Note: the PDK is modified. The flow below ran on ASAP7 with modified .lib files, in which the cells' delays, pin capacitances and power were randomly rescaled. The results are therefore not those of the original ASAP7. The other PDK files (.lef, .gds, wire RC) are unchanged.

`config.mk`:
```
export PLATFORM = asap7
export DESIGN_NAME = apb_master_ctrl
export DESIGN_NICKNAME = d
export VERILOG_FILES = /design/src/rtl/apb_master_pkg.sv /design/src/rtl/apb_cmd_fifo.sv /design/src/rtl/apb_master_ctrl.sv
export SDC_FILE = /design/constraint.sdc
export NUM_CORES = 1
export LEC_CHECK = 0
export ABC_AREA = 1
export BUFFER_PORTS_ARGS = -buffer_cell BUFx2_ASAP7_75t_R
export CAP_MARGIN = 20
export CORE_MARGIN = 2
export CORE_UTILIZATION = 45
export CORNER = TC
export DETAILED_ROUTE_END_ITERATION = 8
export MAX_ROUTING_LAYER = M5
export PLACE_DENSITY = 0.63
export SYNTH_ARGS = -nofsm -noshare
export SYNTH_HDL_FRONTEND = slang
export SYNTH_SLANG_ARGS = --single-unit
export TC_NLDM_LIB_FILES = /design/modified/asap7sc7p5t_AO_RVT_TT_nldm_211120.lib /design/modified/asap7sc7p5t_INVBUF_RVT_TT_nldm_220122.lib /design/modified/asap7sc7p5t_OA_RVT_TT_nldm_211120.lib /design/modified/asap7sc7p5t_SIMPLE_RVT_TT_nldm_211120.lib /design/modified/asap7sc7p5t_SEQ_RVT_TT_nldm_220123.lib
```
`constraint.sdc`:
```
# times in ps, capacitances in fF
create_clock -name cpu_pclk -period 424 [get_ports cpu_pclk]
set_input_delay 21.2 -clock cpu_pclk [delete_from_list [all_inputs] [get_ports cpu_pclk]]
set_output_delay 21.2 -clock cpu_pclk [all_outputs]
set_load 2 [all_outputs]
```
`src/rtl/apb_master_pkg.sv`:
```
// Shared definitions for the APB master controller: FSM state encoding
// and default parameter values.
package apb_master_pkg;

    localparam int unsigned DEF_ADDR_W    = 8;
    localparam int unsigned DEF_DATA_W    = 8;
    localparam int unsigned DEF_CMD_DEPTH = 4;
    localparam int unsigned DEF_TIMEOUT   = 16;

    typedef enum logic [1:0] {
        ST_IDLE   = 2'd0,
        ST_SETUP  = 2'd1,
        ST_ACCESS = 2'd2
    } apb_state_e;

endpackage

```
`src/rtl/apb_cmd_fifo.sv`:
```
// Command queue for the APB master: power-of-two depth, FIFO order,
// no bypass (a pop on an empty queue is ignored).
module apb_cmd_fifo #(
    parameter int unsigned WIDTH = 17,
    parameter int unsigned DEPTH = 4
) (
    input  logic             clk,
    input  logic             rst,
    input  logic             push,
    input  logic [WIDTH-1:0] wdata,
    input  logic             pop,
    output logic [WIDTH-1:0] rdata,
    output logic             empty,
    output logic             full
);

    localparam int unsigned      PTR_W    = $clog2(DEPTH);
    localparam logic [PTR_W-1:0] PTR_ONE  = PTR_W'(1);
    localparam logic [PTR_W:0]   CNT_ONE  = (PTR_W + 1)'(1);
    localparam logic [PTR_W:0]   FULL_CNT = (PTR_W + 1)'(DEPTH);

    logic [WIDTH-1:0] mem_q [DEPTH];
    logic [PTR_W-1:0] wr_ptr_q;
    logic [PTR_W-1:0] rd_ptr_q;
    logic [PTR_W:0]   count_q;
    logic             do_push;
    logic             do_pop;

    assign empty   = (count_q == '0);
    assign full    = (count_q == FULL_CNT);
    assign do_pop  = pop && !empty;
    // A push into a full queue is legal only when the head leaves on the same edge.
    assign do_push = push && (!full || do_pop);
    assign rdata   = mem_q[rd_ptr_q];

    always_ff @(posedge clk) begin
        if (do_push) begin
            mem_q[wr_ptr_q] <= wdata;
        end
    end

    always_ff @(posedge clk or posedge rst) begin
        if (rst) begin
            wr_ptr_q <= '0;
            rd_ptr_q <= '0;
            count_q  <= '0;
        end else begin
            if (do_push) begin
                wr_ptr_q <= wr_ptr_q + PTR_ONE;
            end
            if (do_pop) begin
                rd_ptr_q <= rd_ptr_q + PTR_ONE;
            end
            case ({do_push, do_pop})
                2'b10:   count_q <= count_q + CNT_ONE;
                2'b01:   count_q <= count_q - CNT_ONE;
                default: count_q <= count_q;
            endcase
        end
    end

endmodule

```
`src/rtl/apb_master_ctrl.sv`:
```
// APB master: queues read/write commands and issues them as APB transfers,
// with wait-state timeout and one response pulse per accepted command.
module apb_master_ctrl
    import apb_master_pkg::*;
#(
    parameter int unsigned ADDR_W    = DEF_ADDR_W,
    parameter int unsigned DATA_W    = DEF_DATA_W,
    parameter int unsigned CMD_DEPTH = DEF_CMD_DEPTH,
    parameter int unsigned TIMEOUT   = DEF_TIMEOUT
) (
    input  logic              cpu_pclk,
    input  logic              cpu_preset,
    input  logic              cmd_valid,
    output logic              cmd_ready,
    input  logic              cmd_write,
    input  logic [ADDR_W-1:0] cmd_addr,
    input  logic [DATA_W-1:0] cmd_wdata,
    output logic              rsp_valid,
    output logic              rsp_write,
    output logic [DATA_W-1:0] rsp_rdata,
    output logic              rsp_err,
    output logic              rsp_timeout,
    output logic [ADDR_W-1:0] cpu_paddr,
    output logic [DATA_W-1:0] cpu_pwdata,
    output logic              cpu_pwrite,
    output logic              cpu_psel,
    output logic              cpu_penable,
    input  logic              cpu_pready,
    input  logic              cpu_pslverr,
    input  logic [DATA_W-1:0] cpu_prdata
);

    localparam int unsigned      CMD_W     = ADDR_W + DATA_W + 1;
    localparam int unsigned      CNT_W     = $clog2(TIMEOUT + 1);
    localparam logic [CNT_W-1:0] WAIT_LAST = CNT_W'(TIMEOUT - 1);
    localparam logic [CNT_W-1:0] CNT_ONE   = CNT_W'(1);

    apb_state_e        state_q;
    logic [CNT_W-1:0]  wait_cnt_q;
    logic              ready_en_q;
    logic              psel_q;
    logic              penable_q;
    logic              pwrite_q;
    logic [ADDR_W-1:0] paddr_q;
    logic [DATA_W-1:0] pwdata_q;
    logic              rsp_valid_q;
    logic              rsp_write_q;
    logic [DATA_W-1:0] rsp_rdata_q;
    logic              rsp_err_q;
    logic              rsp_timeout_q;

    logic              fifo_push;
    logic              fifo_pop;
    logic              fifo_empty;
    logic              fifo_full;
    logic [CMD_W-1:0]  fifo_rdata;
    logic              head_write;
    logic [ADDR_W-1:0] head_addr;
    logic [DATA_W-1:0] head_wdata;

    // Held low through reset and released one edge after it deasserts.
    assign cmd_ready = ready_en_q && !fifo_full;
    assign fifo_push = cmd_valid && cmd_ready;
    assign fifo_pop  = !fifo_empty &&
                       ((state_q == ST_IDLE) || ((state_q == ST_ACCESS) && cpu_pready));

    assign head_write = fifo_rdata[CMD_W-1];
    assign head_addr  = fifo_rdata[DATA_W +: ADDR_W];
    assign head_wdata = fifo_rdata[DATA_W-1:0];

    apb_cmd_fifo #(
        .WIDTH (CMD_W),
        .DEPTH (CMD_DEPTH)
    ) u_cmd_fifo (
        .clk   (cpu_pclk),
        .rst   (cpu_preset),
        .push  (fifo_push),
        .wdata ({cmd_write, cmd_addr, cmd_wdata}),
        .pop   (fifo_pop),
        .rdata (fifo_rdata),
        .empty (fifo_empty),
        .full  (fifo_full)
    );

    always_ff @(posedge cpu_pclk or posedge cpu_preset) begin
        if (cpu_preset) begin
            state_q       <= ST_IDLE;
            wait_cnt_q    <= '0;
            ready_en_q    <= 1'b0;
            psel_q        <= 1'b0;
            penable_q     <= 1'b0;
            pwrite_q      <= 1'b0;
            paddr_q       <= '0;
            pwdata_q      <= '0;
            rsp_valid_q   <= 1'b0;
            rsp_write_q   <= 1'b0;
            rsp_rdata_q   <= '0;
            rsp_err_q     <= 1'b0;
            rsp_timeout_q <= 1'b0;
        end else begin
            ready_en_q    <= 1'b1;
            rsp_valid_q   <= 1'b0;
            rsp_write_q   <= 1'b0;
            rsp_rdata_q   <= '0;
            rsp_err_q     <= 1'b0;
            rsp_timeout_q <= 1'b0;
            case (state_q)
                ST_IDLE: begin
                    if (!fifo_empty) begin
                        state_q   <= ST_SETUP;
                        psel_q    <= 1'b1;
                        penable_q <= 1'b0;
                        pwrite_q  <= head_write;
                        paddr_q   <= head_addr;
                        pwdata_q  <= head_wdata;
                    end
                end
                ST_SETUP: begin
                    state_q    <= ST_ACCESS;
                    penable_q  <= 1'b1;
                    wait_cnt_q <= '0;
                end
                ST_ACCESS: begin
                    if (cpu_pready) begin
                        rsp_valid_q <= 1'b1;
                        rsp_write_q <= pwrite_q;
                        rsp_rdata_q <= pwrite_q ? '0 : cpu_prdata;
                        rsp_err_q   <= cpu_pslverr;
                        penable_q   <= 1'b0;
                        if (!fifo_empty) begin
                            state_q  <= ST_SETUP;
                            pwrite_q <= head_write;
                            paddr_q  <= head_addr;
                            pwdata_q <= head_wdata;
                        end else begin
                            state_q  <= ST_IDLE;
                            psel_q   <= 1'b0;
                            pwrite_q <= 1'b0;
                            paddr_q  <= '0;
                            pwdata_q <= '0;
                        end
                    end else if (wait_cnt_q == WAIT_LAST) begin
                        // Timeout always passes through IDLE before the next command.
                        rsp_valid_q   <= 1'b1;
                        rsp_write_q   <= pwrite_q;
                        rsp_err_q     <= 1'b1;
                        rsp_timeout_q <= 1'b1;
                        state_q       <= ST_IDLE;
                        psel_q        <= 1'b0;
                        penable_q     <= 1'b0;
                        pwrite_q      <= 1'b0;
                        paddr_q       <= '0;
                        pwdata_q      <= '0;
                    end else begin
                        wait_cnt_q <= wait_cnt_q + CNT_ONE;
                    end
                end
                default: begin
                    state_q   <= ST_IDLE;
                    psel_q    <= 1'b0;
                    penable_q <= 1'b0;
                end
            endcase
        end
    end

    assign cpu_psel    = psel_q;
    assign cpu_penable = penable_q;
    assign cpu_pwrite  = pwrite_q;
    assign cpu_paddr   = paddr_q;
    assign cpu_pwdata  = pwdata_q;
    assign rsp_valid   = rsp_valid_q;
    assign rsp_write   = rsp_write_q;
    assign rsp_rdata   = rsp_rdata_q;
    assign rsp_err     = rsp_err_q;
    assign rsp_timeout = rsp_timeout_q;

endmodule
```
`asap7_excerpts/config.mk`:
```
# Excerpt of asap7/config.mk
# The design's config.mk overrides what is set with ?=.
export DONT_USE_CELLS          = *x1p*_ASAP7* *xp*_ASAP7*
export DONT_USE_CELLS          += SDF* ICG*
export IO_PLACER_H             ?= M4
export IO_PLACER_V             ?= M5
export MIN_ROUTING_LAYER       ?= M2
export MIN_CLK_ROUTING_LAYER   ?= M4
export MAX_ROUTING_LAYER       ?= M7
```
`asap7_excerpts/tech.lef`:
```
# Excerpt of asap7/lef/asap7_tech_1x_201209.lef
LAYER M1
  TYPE ROUTING ;
  DIRECTION VERTICAL ;
  PITCH 0.036 ;
  WIDTH 0.018 ;
END M1
LAYER M2
  TYPE ROUTING ;
  DIRECTION HORIZONTAL ;
  WIDTH 0.018 ;
  PITCH 0.045 0.036 ;
END M2
LAYER M3
  TYPE ROUTING ;
  DIRECTION VERTICAL ;
  PITCH 0.036 ;
  WIDTH 0.018 ;
END M3
LAYER M4
  TYPE ROUTING ;
  DIRECTION HORIZONTAL ;
  PITCH 0.048 ;
  WIDTH 0.024 ;
END M4
LAYER M5
  TYPE ROUTING ;
  DIRECTION VERTICAL ;
  PITCH 0.048 ;
  WIDTH 0.024 ;
END M5
LAYER M6
  TYPE ROUTING ;
  DIRECTION HORIZONTAL ;
  PITCH 0.064 ;
  WIDTH 0.032 ;
END M6
LAYER M7
  TYPE ROUTING ;
  DIRECTION VERTICAL ;
  PITCH 0.064 ;
  WIDTH 0.032 ;
  TYPE ROUTING ;
  DIRECTION VERTICAL ;
END M7
# Excerpt of asap7/lef/asap7sc7p5t_28_R_1x_220121a.lef
SITE asap7sc7p5t
  CLASS CORE ;
  SIZE 0.054 BY 0.270 ;
END asap7sc7p5t
```
`asap7_excerpts/setRC.tcl`:
```
# Excerpt of asap7/setRC.tcl
# Resistance in kohm and capacitance in fF, per um of wire. Final timing uses extracted values instead.
set_layer_rc -layer M2 -resistance 4.62311E-02 -capacitance 1.84542E-01
set_layer_rc -layer M3 -resistance 3.63251E-02 -capacitance 1.53955E-01
set_layer_rc -layer M4 -resistance 2.03083E-02 -capacitance 1.89434E-01
set_layer_rc -layer M5 -resistance 1.93005E-02 -capacitance 1.71593E-01
set_layer_rc -layer M6 -resistance 1.18619E-02 -capacitance 1.76146E-01
set_layer_rc -layer M7 -resistance 1.25311E-02 -capacitance 1.47030E-01
set_wire_rc -signal -resistance 3.23151E-02 -capacitance 1.73323E-01
set_wire_rc -clock -resistance 5.13971E-02 -capacitance 1.44549E-01
```
`asap7_excerpts/modified/cells.lib`:
```
/* modified .lib (not the original values) */
/* Excerpt of the modified library that the flow read. Cells: for some kinds of gate, the type with
   the most total area after synthesis. It also covers part of the worst setup path after layout.
   Delay tables are given for some arcs of that path, cut to the rows and columns near its slews and
   loads. Of an arc's conditions, only those that set its delay on the path are kept. Further tables
   are examples, with their first few index points only. All files have the units and conditions of
   the first. Everything else is left out. */
/* /design/modified/asap7sc7p5t_AO_RVT_TT_nldm_211120.lib (modified) */
library (asap7sc7p5t_AO_RVT_TT_nldm_211120) {
  delay_model : table_lookup;
  capacitive_load_unit (1,ff);
  leakage_power_unit : "1pW";
  time_unit : "1ps";
  voltage_unit : "1V";
  nom_voltage : 0.7;
  lu_table_template (delay_template_7x7_x1) {
    variable_1 : input_net_transition;
    variable_2 : total_output_net_capacitance;
  }
  cell (AOI21x1_ASAP7_75t_R) {
    area : 0.11664;
    leakage_power () {
      value : 121.881;
    }
    pin (Y) {
      direction : output;
      function : "(!A1 * !B) + (!A2 * !B)";
      timing () {
        related_pin : "A1";
        timing_sense : negative_unate;
        timing_type : combinational;
        cell_rise (delay_template_7x7_x1) {
          index_1 ("5, 10, 20");
          index_2 ("0.36, 0.72");
          values ( \
            "11.4313, 13.5692", \
            "13.1762, 15.2938", \
            "15.7797, 18.3288" \
          );
        }
      }
    }
    pin (A1) {
      direction : input;
      capacitance : 1.13477;
    }
    pin (A2) {
      direction : input;
      capacitance : 0.982555;
    }
    pin (B) {
      direction : input;
      capacitance : 1.15706;
    }
  }
}
/* /design/modified/asap7sc7p5t_INVBUF_RVT_TT_nldm_220122.lib (modified) */
library (asap7sc7p5t_INVBUF_RVT_TT_nldm_211120) {
  lu_table_template (delay_template_7x7_x1) {
    variable_1 : input_net_transition;
    variable_2 : total_output_net_capacitance;
  }
  cell (BUFx2_ASAP7_75t_R) {
    area : 0.0729;
    leakage_power () {
      value : 233.288;
    }
    pin (Y) {
      direction : output;
      function : "A";
      timing () {
        related_pin : "A";
        timing_sense : positive_unate;
        timing_type : combinational;
        cell_rise (delay_template_7x7_x1) {
          index_1 ("10, 20");
          index_2 ("1.44, 2.88");
          values ( \
            "23.6727, 27.7791", \
            "27.7596, 31.8938" \
          );
        }
      }
    }
    pin (A) {
      direction : input;
      capacitance : 0.443452;
    }
  }
  cell (BUFx3_ASAP7_75t_R) {
    area : 0.08748;
    pin (Y) {
      direction : output;
      function : "A";
      timing () {
        related_pin : "A";
        timing_sense : positive_unate;
        timing_type : combinational;
        cell_fall (delay_template_7x7_x1) {
          index_1 ("10, 20");
          index_2 ("11.52, 23.04, 46.08");
          values ( \
            "38.7452, 54.617, 85.9569", \
            "43.0951, 58.9522, 90.2591" \
          );
        }
      }
    }
    pin (A) {
      direction : input;
      capacitance : 0.52256;
    }
  }
  cell (INVx1_ASAP7_75t_R) {
    area : 0.04374;
    leakage_power () {
      value : 69.576;
    }
    pin (Y) {
      direction : output;
      function : "!A";
      timing () {
        related_pin : "A";
        timing_sense : negative_unate;
        timing_type : combinational;
        cell_rise (delay_template_7x7_x1) {
          index_1 ("5, 10, 20");
          index_2 ("0.72, 1.44");
          values ( \
            "7.73601, 11.0222", \
            "9.74328, 13.0098", \
            "12.9844, 17.1008" \
          );
        }
      }
    }
    pin (A) {
      direction : input;
      capacitance : 0.545537;
    }
  }
}
/* /design/modified/asap7sc7p5t_OA_RVT_TT_nldm_211120.lib (modified) */
library (asap7sc7p5t_OA_RVT_TT_nldm_211120) {
  lu_table_template (delay_template_7x7_x1) {
    variable_1 : input_net_transition;
    variable_2 : total_output_net_capacitance;
  }
  power_lut_template (power_template_7x7_x1) {
    variable_1 : input_transition_time;
    variable_2 : total_output_net_capacitance;
  }
  cell (OA21x2_ASAP7_75t_R) {
    area : 0.10206;
    pin (Y) {
      direction : output;
      function : "(A1 * B) + (A2 * B)";
      timing () {
        related_pin : "B";
        timing_sense : positive_unate;
        timing_type : combinational;
        when : "(A1 * !A2)";
        cell_rise (delay_template_7x7_x1) {
          index_1 ("20, 40");
          index_2 ("1.44, 2.88");
          values ( \
            "26.494, 30.3476", \
            "30.76, 34.6604" \
          );
        }
      }
    }
    pin (A1) {
      direction : input;
      capacitance : 0.460388;
    }
    pin (A2) {
      direction : input;
      capacitance : 0.48546;
    }
    pin (B) {
      direction : input;
      capacitance : 0.475303;
    }
  }
  cell (OAI21x1_ASAP7_75t_R) {
    area : 0.11664;
    leakage_power () {
      value : 133.081;
    }
    pin (Y) {
      direction : output;
      function : "(!A1 * !A2) + (!B)";
      timing () {
        related_pin : "A2";
        timing_sense : negative_unate;
        timing_type : combinational;
        cell_fall (delay_template_7x7_x1) {
          index_1 ("40, 80");
          index_2 ("2.88, 5.76, 11.52");
          values ( \
            "23.0743, 32.4456, 49.6182", \
            "29.488, 40.6111, 59.6223" \
          );
        }
      }
      internal_power () {
        related_pin : "B";
        when : "(!A1 * A2)";
        rise_power (power_template_7x7_x1) {
          index_1 ("5, 10, 20");
          index_2 ("0.72, 1.44, 2.88");
          values ( \
            "0.697033, 0.704519, 0.716549", \
            "0.67673, 0.690288, 0.695216", \
            "0.667906, 0.671869, 0.6875" \
          );
        }
      }
    }
    pin (A1) {
      direction : input;
      capacitance : 0.923292;
    }
    pin (A2) {
      direction : input;
      capacitance : 0.790573;
    }
    pin (B) {
      direction : input;
      capacitance : 1.03807;
    }
  }
}
/* /design/modified/asap7sc7p5t_SIMPLE_RVT_TT_nldm_211120.lib (modified) */
library (asap7sc7p5t_SIMPLE_RVT_TT_nldm_211120) {
  lu_table_template (delay_template_7x7_x1) {
    variable_1 : input_net_transition;
    variable_2 : total_output_net_capacitance;
  }
  power_lut_template (power_template_7x7_x1) {
    variable_1 : input_transition_time;
    variable_2 : total_output_net_capacitance;
  }
  cell (AND3x1_ASAP7_75t_R) {
    area : 0.08748;
    leakage_power () {
      value : 173.307;
    }
    pin (Y) {
      direction : output;
      function : "(A * B * C)";
      timing () {
        related_pin : "A";
        timing_sense : positive_unate;
        timing_type : combinational;
        cell_rise (delay_template_7x7_x1) {
          index_1 ("5, 10");
          index_2 ("0.72, 1.44");
          values ( \
            "41.178, 48.2889", \
            "43.6141, 50.814" \
          );
        }
      }
    }
    pin (A) {
      direction : input;
      capacitance : 0.636935;
    }
    pin (B) {
      direction : input;
      capacitance : 0.597256;
    }
    pin (C) {
      direction : input;
      capacitance : 0.596473;
    }
  }
  cell (NAND2x1_ASAP7_75t_R) {
    area : 0.08748;
    leakage_power () {
      value : 136.853;
    }
    pin (Y) {
      direction : output;
      function : "(!A) + (!B)";
      timing () {
        related_pin : "A";
        timing_sense : negative_unate;
        timing_type : combinational;
        cell_rise (delay_template_7x7_x1) {
          index_1 ("40, 80");
          index_2 ("0.72, 1.44, 2.88");
          values ( \
            "23.2513, 27.5991, 35.0383", \
            "31.8184, 37.9838, 47.9078" \
          );
        }
      }
      internal_power () {
        related_pin : "B";
        rise_power (power_template_7x7_x1) {
          index_1 ("5, 10");
          index_2 ("0.72, 1.44");
          values ( \
            "0.370339, 0.385071", \
            "0.35577, 0.367312" \
          );
        }
      }
    }
    pin (A) {
      direction : input;
      capacitance : 1.00999;
    }
    pin (B) {
      direction : input;
      capacitance : 1.01014;
    }
  }
  cell (NOR2x1_ASAP7_75t_R) {
    area : 0.08748;
    leakage_power () {
      value : 79.6009;
    }
    pin (Y) {
      direction : output;
      function : "(!A * !B)";
      timing () {
        related_pin : "A";
        timing_sense : negative_unate;
        timing_type : combinational;
        cell_rise (delay_template_7x7_x1) {
          index_1 ("5, 10, 20");
          index_2 ("0.72, 1.44");
          values ( \
            "14.3391, 18.6737", \
            "16.6621, 21.031", \
            "20.3504, 25.2119" \
          );
        }
      }
    }
    pin (A) {
      direction : input;
      capacitance : 1.06144;
    }
    pin (B) {
      direction : input;
      capacitance : 1.07821;
    }
  }
  cell (OR3x1_ASAP7_75t_R) {
    area : 0.08748;
    leakage_power () {
      value : 144.228;
    }
    pin (Y) {
      direction : output;
      function : "(A) + (B) + (C)";
      timing () {
        related_pin : "A";
        timing_sense : positive_unate;
        timing_type : combinational;
        cell_fall (delay_template_7x7_x1) {
          index_1 ("40, 80, 160");
          index_2 ("0.72, 1.44");
          values ( \
            "41.0999, 45.3916", \
            "50.6567, 55.0504", \
            "64.4069, 69.0901" \
          );
        }
      }
    }
    pin (A) {
      direction : input;
      capacitance : 0.473207;
    }
    pin (B) {
      direction : input;
      capacitance : 0.44245;
    }
    pin (C) {
      direction : input;
      capacitance : 0.442678;
    }
  }
  cell (TIEHIx1_ASAP7_75t_R) {
    area : 0.04374;
    leakage_power () {
      value : 0.719003;
    }
    pin (H) {
      direction : output;
      function : "1";
    }
  }
  cell (XOR2x2_ASAP7_75t_R) {
    area : 0.16038;
    leakage_power () {
      value : 212.973;
    }
    pin (Y) {
      direction : output;
      function : "(A * !B) + (!A * B)";
      timing () {
        related_pin : "A";
        timing_sense : positive_unate;
        timing_type : combinational;
        when : "!B";
        cell_rise (delay_template_7x7_x1) {
          index_1 ("5, 10, 20");
          index_2 ("1.44, 2.88, 5.76");
          values ( \
            "23.2933, 27.2437, 34.0141", \
            "24.5131, 28.4608, 35.2311", \
            "26.7749, 30.7042, 37.4509" \
          );
        }
      }
    }
    pin (A) {
      direction : input;
      capacitance : 1.02213;
    }
    pin (B) {
      direction : input;
      capacitance : 1.07895;
    }
  }
}
/* /design/modified/asap7sc7p5t_SEQ_RVT_TT_nldm_220123.lib (modified) */
library (asap7sc7p5t_SEQ_RVT_TT_nldm_220123) {
  lu_table_template (delay_template_7x7) {
    variable_1 : input_net_transition;
    variable_2 : total_output_net_capacitance;
  }
  power_lut_template (passive_power_template_7x1) {
    variable_1 : input_transition_time;
  }
  cell (DFFASRHQNx1_ASAP7_75t_R) {
    area : 0.37908;
    pin (QN) {
      direction : output;
      function : "IQN";
      timing () {
        related_pin : "CLK";
        timing_sense : non_unate;
        timing_type : rising_edge;
        cell_fall (delay_template_7x7) {
          index_1 ("10, 20");
          index_2 ("2.88, 5.76");
          values ( \
            "84.1134, 100.497", \
            "88.2136, 104.6" \
          );
        }
      }
    }
    pin (CLK) {
      direction : input;
      capacitance : 0.536963;
    }
    pin (D) {
      direction : input;
      capacitance : 0.651548;
    }
    pin (RESETN) {
      direction : input;
      capacitance : 0.858156;
    }
    pin (SETN) {
      direction : input;
      capacitance : 1.25216;
    }
    ff (IQN,IQNN) {
      clear : "!SETN";
      clocked_on : "CLK";
      next_state : "!D";
      preset : "!RESETN";
    }
  }
  cell (DFFHQNx1_ASAP7_75t_R) {
    area : 0.2916;
    leakage_power () {
      value : 236.629;
    }
    pin (QN) {
      direction : output;
      function : "IQN";
    }
    pin (CLK) {
      direction : input;
      capacitance : 0.550694;
      internal_power () {
        when : "(!D * !QN)";
        fall_power (passive_power_template_7x1) {
          index_1 ("5, 10");
          values ( \
            "0.631221, 0.627446" \
          );
        }
      }
    }
    pin (D) {
      direction : input;
      capacitance : 0.648234;
    }
    ff (IQN,IQNN) {
      clocked_on : "CLK";
      next_state : "!D";
    }
  }
}
```
# results with the modified .lib
The excerpt's cells in the synthesized netlist
{"lib_cell": "DFFHQNx1", "n": 68, "total_area_um2": 19.829}
{"lib_cell": "DFFASRHQNx1", "n": 45, "total_area_um2": 17.059}
{"lib_cell": "NAND2x1", "n": 93, "total_area_um2": 8.136}
{"lib_cell": "OAI21x1", "n": 67, "total_area_um2": 7.815}
{"lib_cell": "OA21x2", "n": 68, "total_area_um2": 6.940}
{"lib_cell": "AOI21x1", "n": 37, "total_area_um2": 4.316}
{"lib_cell": "INVx1", "n": 52, "total_area_um2": 2.274}
{"lib_cell": "XOR2x2", "n": 7, "total_area_um2": 1.123}
{"lib_cell": "BUFx2", "n": 15, "total_area_um2": 1.094}
{"lib_cell": "BUFx3", "n": 12, "total_area_um2": 1.050}
{"lib_cell": "AND3x1", "n": 8, "total_area_um2": 0.700}
{"lib_cell": "OR3x1", "n": 7, "total_area_um2": 0.612}
{"lib_cell": "NOR2x1", "n": 2, "total_area_um2": 0.175}
{"lib_cell": "TIEHIx1", "n": 1, "total_area_um2": 0.044}
{"lib_cell": "types not in the excerpt (16)", "n": 68, "total_area_um2": 7.421}
{"lib_cell": "all cells", "n": 550, "total_area_um2": 78.586}

Cell delays on the worst setup path of the routed design
Loads are pin plus wire capacitance. Wire resistance can move a delay away from a plain table lookup.
{"block": "layout_launch", "path_type": "register -> register", "launch_clk_at_ps": 98.6}
{"lib_cell": "DFFASRHQNx1", "arc": "CLK->QN", "edges": "rise->fall", "input_wire_delay_ps": 0.0, "input_transition_ps": 18.2, "load_fF": 5.40, "arc_delay_ps": 101.4}
{"lib_cell": "NAND2x1", "arc": "A->Y", "edges": "fall->rise", "input_wire_delay_ps": 0.4, "input_transition_ps": 68.7, "load_fF": 2.67, "arc_delay_ps": 42.9}
{"lib_cell": "OAI21x1", "arc": "A2->Y", "edges": "rise->fall", "input_wire_delay_ps": 0.1, "input_transition_ps": 46.8, "load_fF": 5.47, "arc_delay_ps": 32.6}
{"lib_cell": "OR3x1", "arc": "A->Y", "edges": "fall->fall", "input_wire_delay_ps": 0.4, "input_transition_ps": 51.1, "load_fF": 0.54, "arc_delay_ps": 42.7}
{"lib_cell": "BUFx3", "arc": "A->Y", "edges": "fall->fall", "input_wire_delay_ps": 0.0, "input_transition_ps": 13.5, "load_fF": 31.24, "arc_delay_ps": 57.0}
{"lib_cell": "NAND2x1", "arc": "B->Y", "edges": "fall->rise", "input_wire_delay_ps": 17.5, "input_transition_ps": 117.8, "load_fF": 0.76, "arc_delay_ps": 31.6}
{"lib_cell": "OA21x2", "arc": "B->Y", "edges": "rise->rise", "input_wire_delay_ps": 0.1, "input_transition_ps": 33.8, "load_fF": 0.64, "arc_delay_ps": 27.3}
{"lib_cell": "BUFx2", "arc": "A->Y", "edges": "rise->rise", "input_wire_delay_ps": 0.1, "input_transition_ps": 13.5, "load_fF": 0.82, "arc_delay_ps": 23.3}
{"block": "layout_path_end", "arrival_ps": 476.0, "required_time_ps": 507.3, "path_slack_ps": 31.3}

# results with the modified .lib
==> results.json <==
{
  "area_delta_synth_final_pct": 23.6,
  "dp_hpwl_um": 1010,
  "grt_pass1_wl_um": 2520,
  "setup_viol": 0,
  "drc_errors": 0,
  "peakVddDrop_v": 0.00629,
  "yosysSeqAreaShare": 0.469,
  "firstDrtPassIters": 3,
  "worst_pin_slew_ps": 250,
  "finalClockSkew_ps": 6.43,
  "grtUsageTotal": 0.0839,
  "whs_endpoint": "u_cmd_fifo.wr_ptr_q[0]",
  "yosysWarnings": 1,
  "via_per_inst": 6.22,
  "synth-seq-cells": 113,
  "post_cts_resized": 0,
  "drive_gt1_frac": 0.388,
  "cts_buffer_depth": 2,
  "mostFrequentLayoutCell": "BUFx2",
  "post-route-period-util": 0.926,
  "num_antenna_cells": 0,
  "final_antenna_net_count": 0,
  "cts.htree.levels": 4,
  "wl_um": 1510,
  "syn_area_sq_um": 78.6,
  "hold_viol": 0,
  "dpl-instance-area_sq_um": 84.7,
  "relSlewSlack": 0.219,
  "numPortBuffers": 61,
  "status": "complete, no violations",
  "first_iter_violations": 89,
  "hp-class": "in2reg",
  "startpoint_type": "flip-flop",
  "p_comb_frac": 0.489,
  "drv_cap": 0,
  "layout.nets": 780,
  "ys_types": 30,
  "die_x_um": 17.2,
  "r2r_slack_ps": 31,
  "grt_overflow_total": 0,
  "timing.rr.end": "u_cmd_fifo.mem_q[1][12]",
  "p_int_mw": 1.56,
  "postSynthCellCount": 550,
  "switchingPower_uw": 681,
  "drt-wirelength-per-cell_um": 1.76,
  "rows": 48,
  "place_congestion": 0.576,
  "clkPwrFrac": 0.199,
  "clkTransAtPathRegs_ps": 18,
  "fin_tns_setup_ps": 0,
  "crit_arrival_ps": 476,
  "grt_pass1_vias": 5070,
  "worst-r2r-cell-count": 7,
  "most-common-layout-cells": "164 x BUFx2, 93 x NAND2x1, 68 x OA21x2, 68 x DFFHQNx1, 67 x OAI21x1",
  "cts_setup_buffers": 0,
  "cts_tree": "done",
  "synth_ff_type": "DFFHQNx1",
  "cts_buffers": 17,
  "whs_path_depth": 5,
  "grt_max_degree": 46,
  "num_vias": 5339,
  "clk_latency_ps": 100,
  "drv_slew": 0,
  "async_flop_share": 0.398,
  "timing.rr.start": "u_cmd_fifo.count_q[0]",
  "leakage_nw": 91.0,
  "required_ps": 507,
  "critPathKind": "reg2reg",
  "rsz0062_at_grt": "no",
  "finalPower_mw": 2.24,
  "p_per_area_mw_per_mm2": 23100,
  "max_freq_mhz": 2550,
  "cts_hold_buf": 103,
  "core_sq_um": 170,
  "power_frac_seq": 0.312,
  "cts_sinks": 113,
  "fin_area_sq_um": 97.1,
  "initial_core_util": 0.462,
  "hold_start": "cmd_valid",
  "min_period_ps": 393,
  "synth_area_per_cell_sq_um": 0.143,
  "path_max_fanout": 35,
  "cp-end-kind": "flip-flop",
  "die_area_sq_um": 296,
  "holdWs_ps": 11.9,
  "clock_tree.root_cell": "BUFx4",
  "die_h_um": 17.2,
  "ioPinCount": 62,
  "sw_frac_of_total": 0.304
}
-- kinds of logic (layout without fill, tap and decap cells) --
group,Yosys count,after routing,share of synthesized area
AO/OA/AOI/OAI,210,210,0.286
XOR/XNOR,7,7,0.0143
buffers and inverters,98,266,0.0865
flip-flops,113,113,0.469
other,1,46,0.000557
AND/OR/NAND/NOR,121,121,0.144
-- synthesized netlist by cell type (5+ instances only) --
| cell | count | area share |
|---|---|---|
| AND3x1 | 8 | 0.0089 |
| INVx1 | 52 | 0.029 |
| DFFHQNx1 | 68 | 0.25 |
| NAND2x1 | 93 | 0.10 |
| OA21x2 | 68 | 0.088 |
| AOI21x1 | 37 | 0.055 |
| OAI21x1 | 67 | 0.099 |
| OR3x1 | 7 | 0.0078 |
| BUFx3 | 12 | 0.013 |
| INVx2 | 5 | 0.0037 |
| DFFASRHQNx1 | 45 | 0.22 |
| BUFx4f | 6 | 0.0089 |
| AO21x1 | 37 | 0.041 |
| XOR2x2 | 7 | 0.014 |
| BUFx2 | 15 | 0.014 |
-- critical path, stage by stage (launching register included) --
cell and delay [ps]:
DFFASRHQNx1 101, NAND2x1 43, OAI21x1 33, OR3x1 43, BUFx3 57, NAND2x1 32
OA21x2 27, BUFx2 23
-- power by group through the flow --
| stage | Clock, mW | Combinational [mW] | Sequential, mW |
|---|---|---|---|
| floorplan | 0 | 1.00 | 0.692 |
| global placement | 0 | 1.03 | 0.711 |
| detailed placement | 0 | 1.04 | 0.712 |
| CTS | 0.451 | 1.10 | 0.701 |
| global route | 0.462 | 1.15 | 0.709 |
| finish | 0.446 | 1.10 | 0.700 |
-- cell type report --
| class | instances | area [sq um] |
|---|---|---|
| fill | 855 | 72.9 |
| sequential | 113 | 36.9 |
| multi-input combinational | 338 | 34.9 |
| timing repair buffer | 175 | 12.9 |
| clock buffer | 17 | 3.37 |
| tap | 96 | 2.80 |
| inverter | 59 | 2.76 |
| tie | 46 | 2.01 |
| clock inverter | 15 | 1.55 |
-- layer usage --
| layer | routed length, um | GRT usage | up-vias |
|---|---|---|---|
| M7 | 0 | - | - |
| M6 | 0 | - | 0 |
| M5 | 41 | 0.0173 | 0 |
| M4 | 94 | 0.0214 | 37 |
| M3 | 722 | 0.123 | 194 |
| M2 | 649 | 0.152 | 2961 |
| M1 | - | - | 2147 |
-- worst max path at each step --
stage	startpoint	end	slack, ps	cells past startpoint
finish	u_cmd_fifo.count_q[0]	u_cmd_fifo.mem_q[1][12]	31	7
floorplan	u_cmd_fifo.count_q[0]	cpu_paddr[0]	85	8
global placement	u_cmd_fifo.count_q[0]	u_cmd_fifo.mem_q[1][7]	68	6
CTS	u_cmd_fifo.count_q[0]	u_cmd_fifo.mem_q[1][12]	38	7
detailed placement	u_cmd_fifo.count_q[0]	u_cmd_fifo.mem_q[1][8]	59	6
global route	u_cmd_fifo.count_q[0]	u_cmd_fifo.mem_q[1][12]	14	7
-- through the flow --
| stage | cells | utilization | worst slack (ps) |
|---|---|---|---|
| after floorplan | 595 | - | 85.0 |
| after global placement | 724 | 0.498 | 67.8 |
| after detailed placement | 724 | 0.498 | 59.3 |
| after CTS | 859 | 0.571 | 38.3 |
| after global routing | 859 | 0.571 | 14.4 |
| final | 859 | 0.571 | 31.3 |
-- flip-flops by register name, summed over array words and instances (netlist names), 2 cells and up --
signal and count:
wait_cnt_q 5, cpu_paddr 8, u_cmd_fifo.rd_ptr_q 2, u_cmd_fifo.wr_ptr_q 2, u_cmd_fifo.mem_q 68, cpu_pwdata 8
u_cmd_fifo.count_q 3, rsp_rdata 8
No activity file was read; power rests on OpenSTA's default activity.
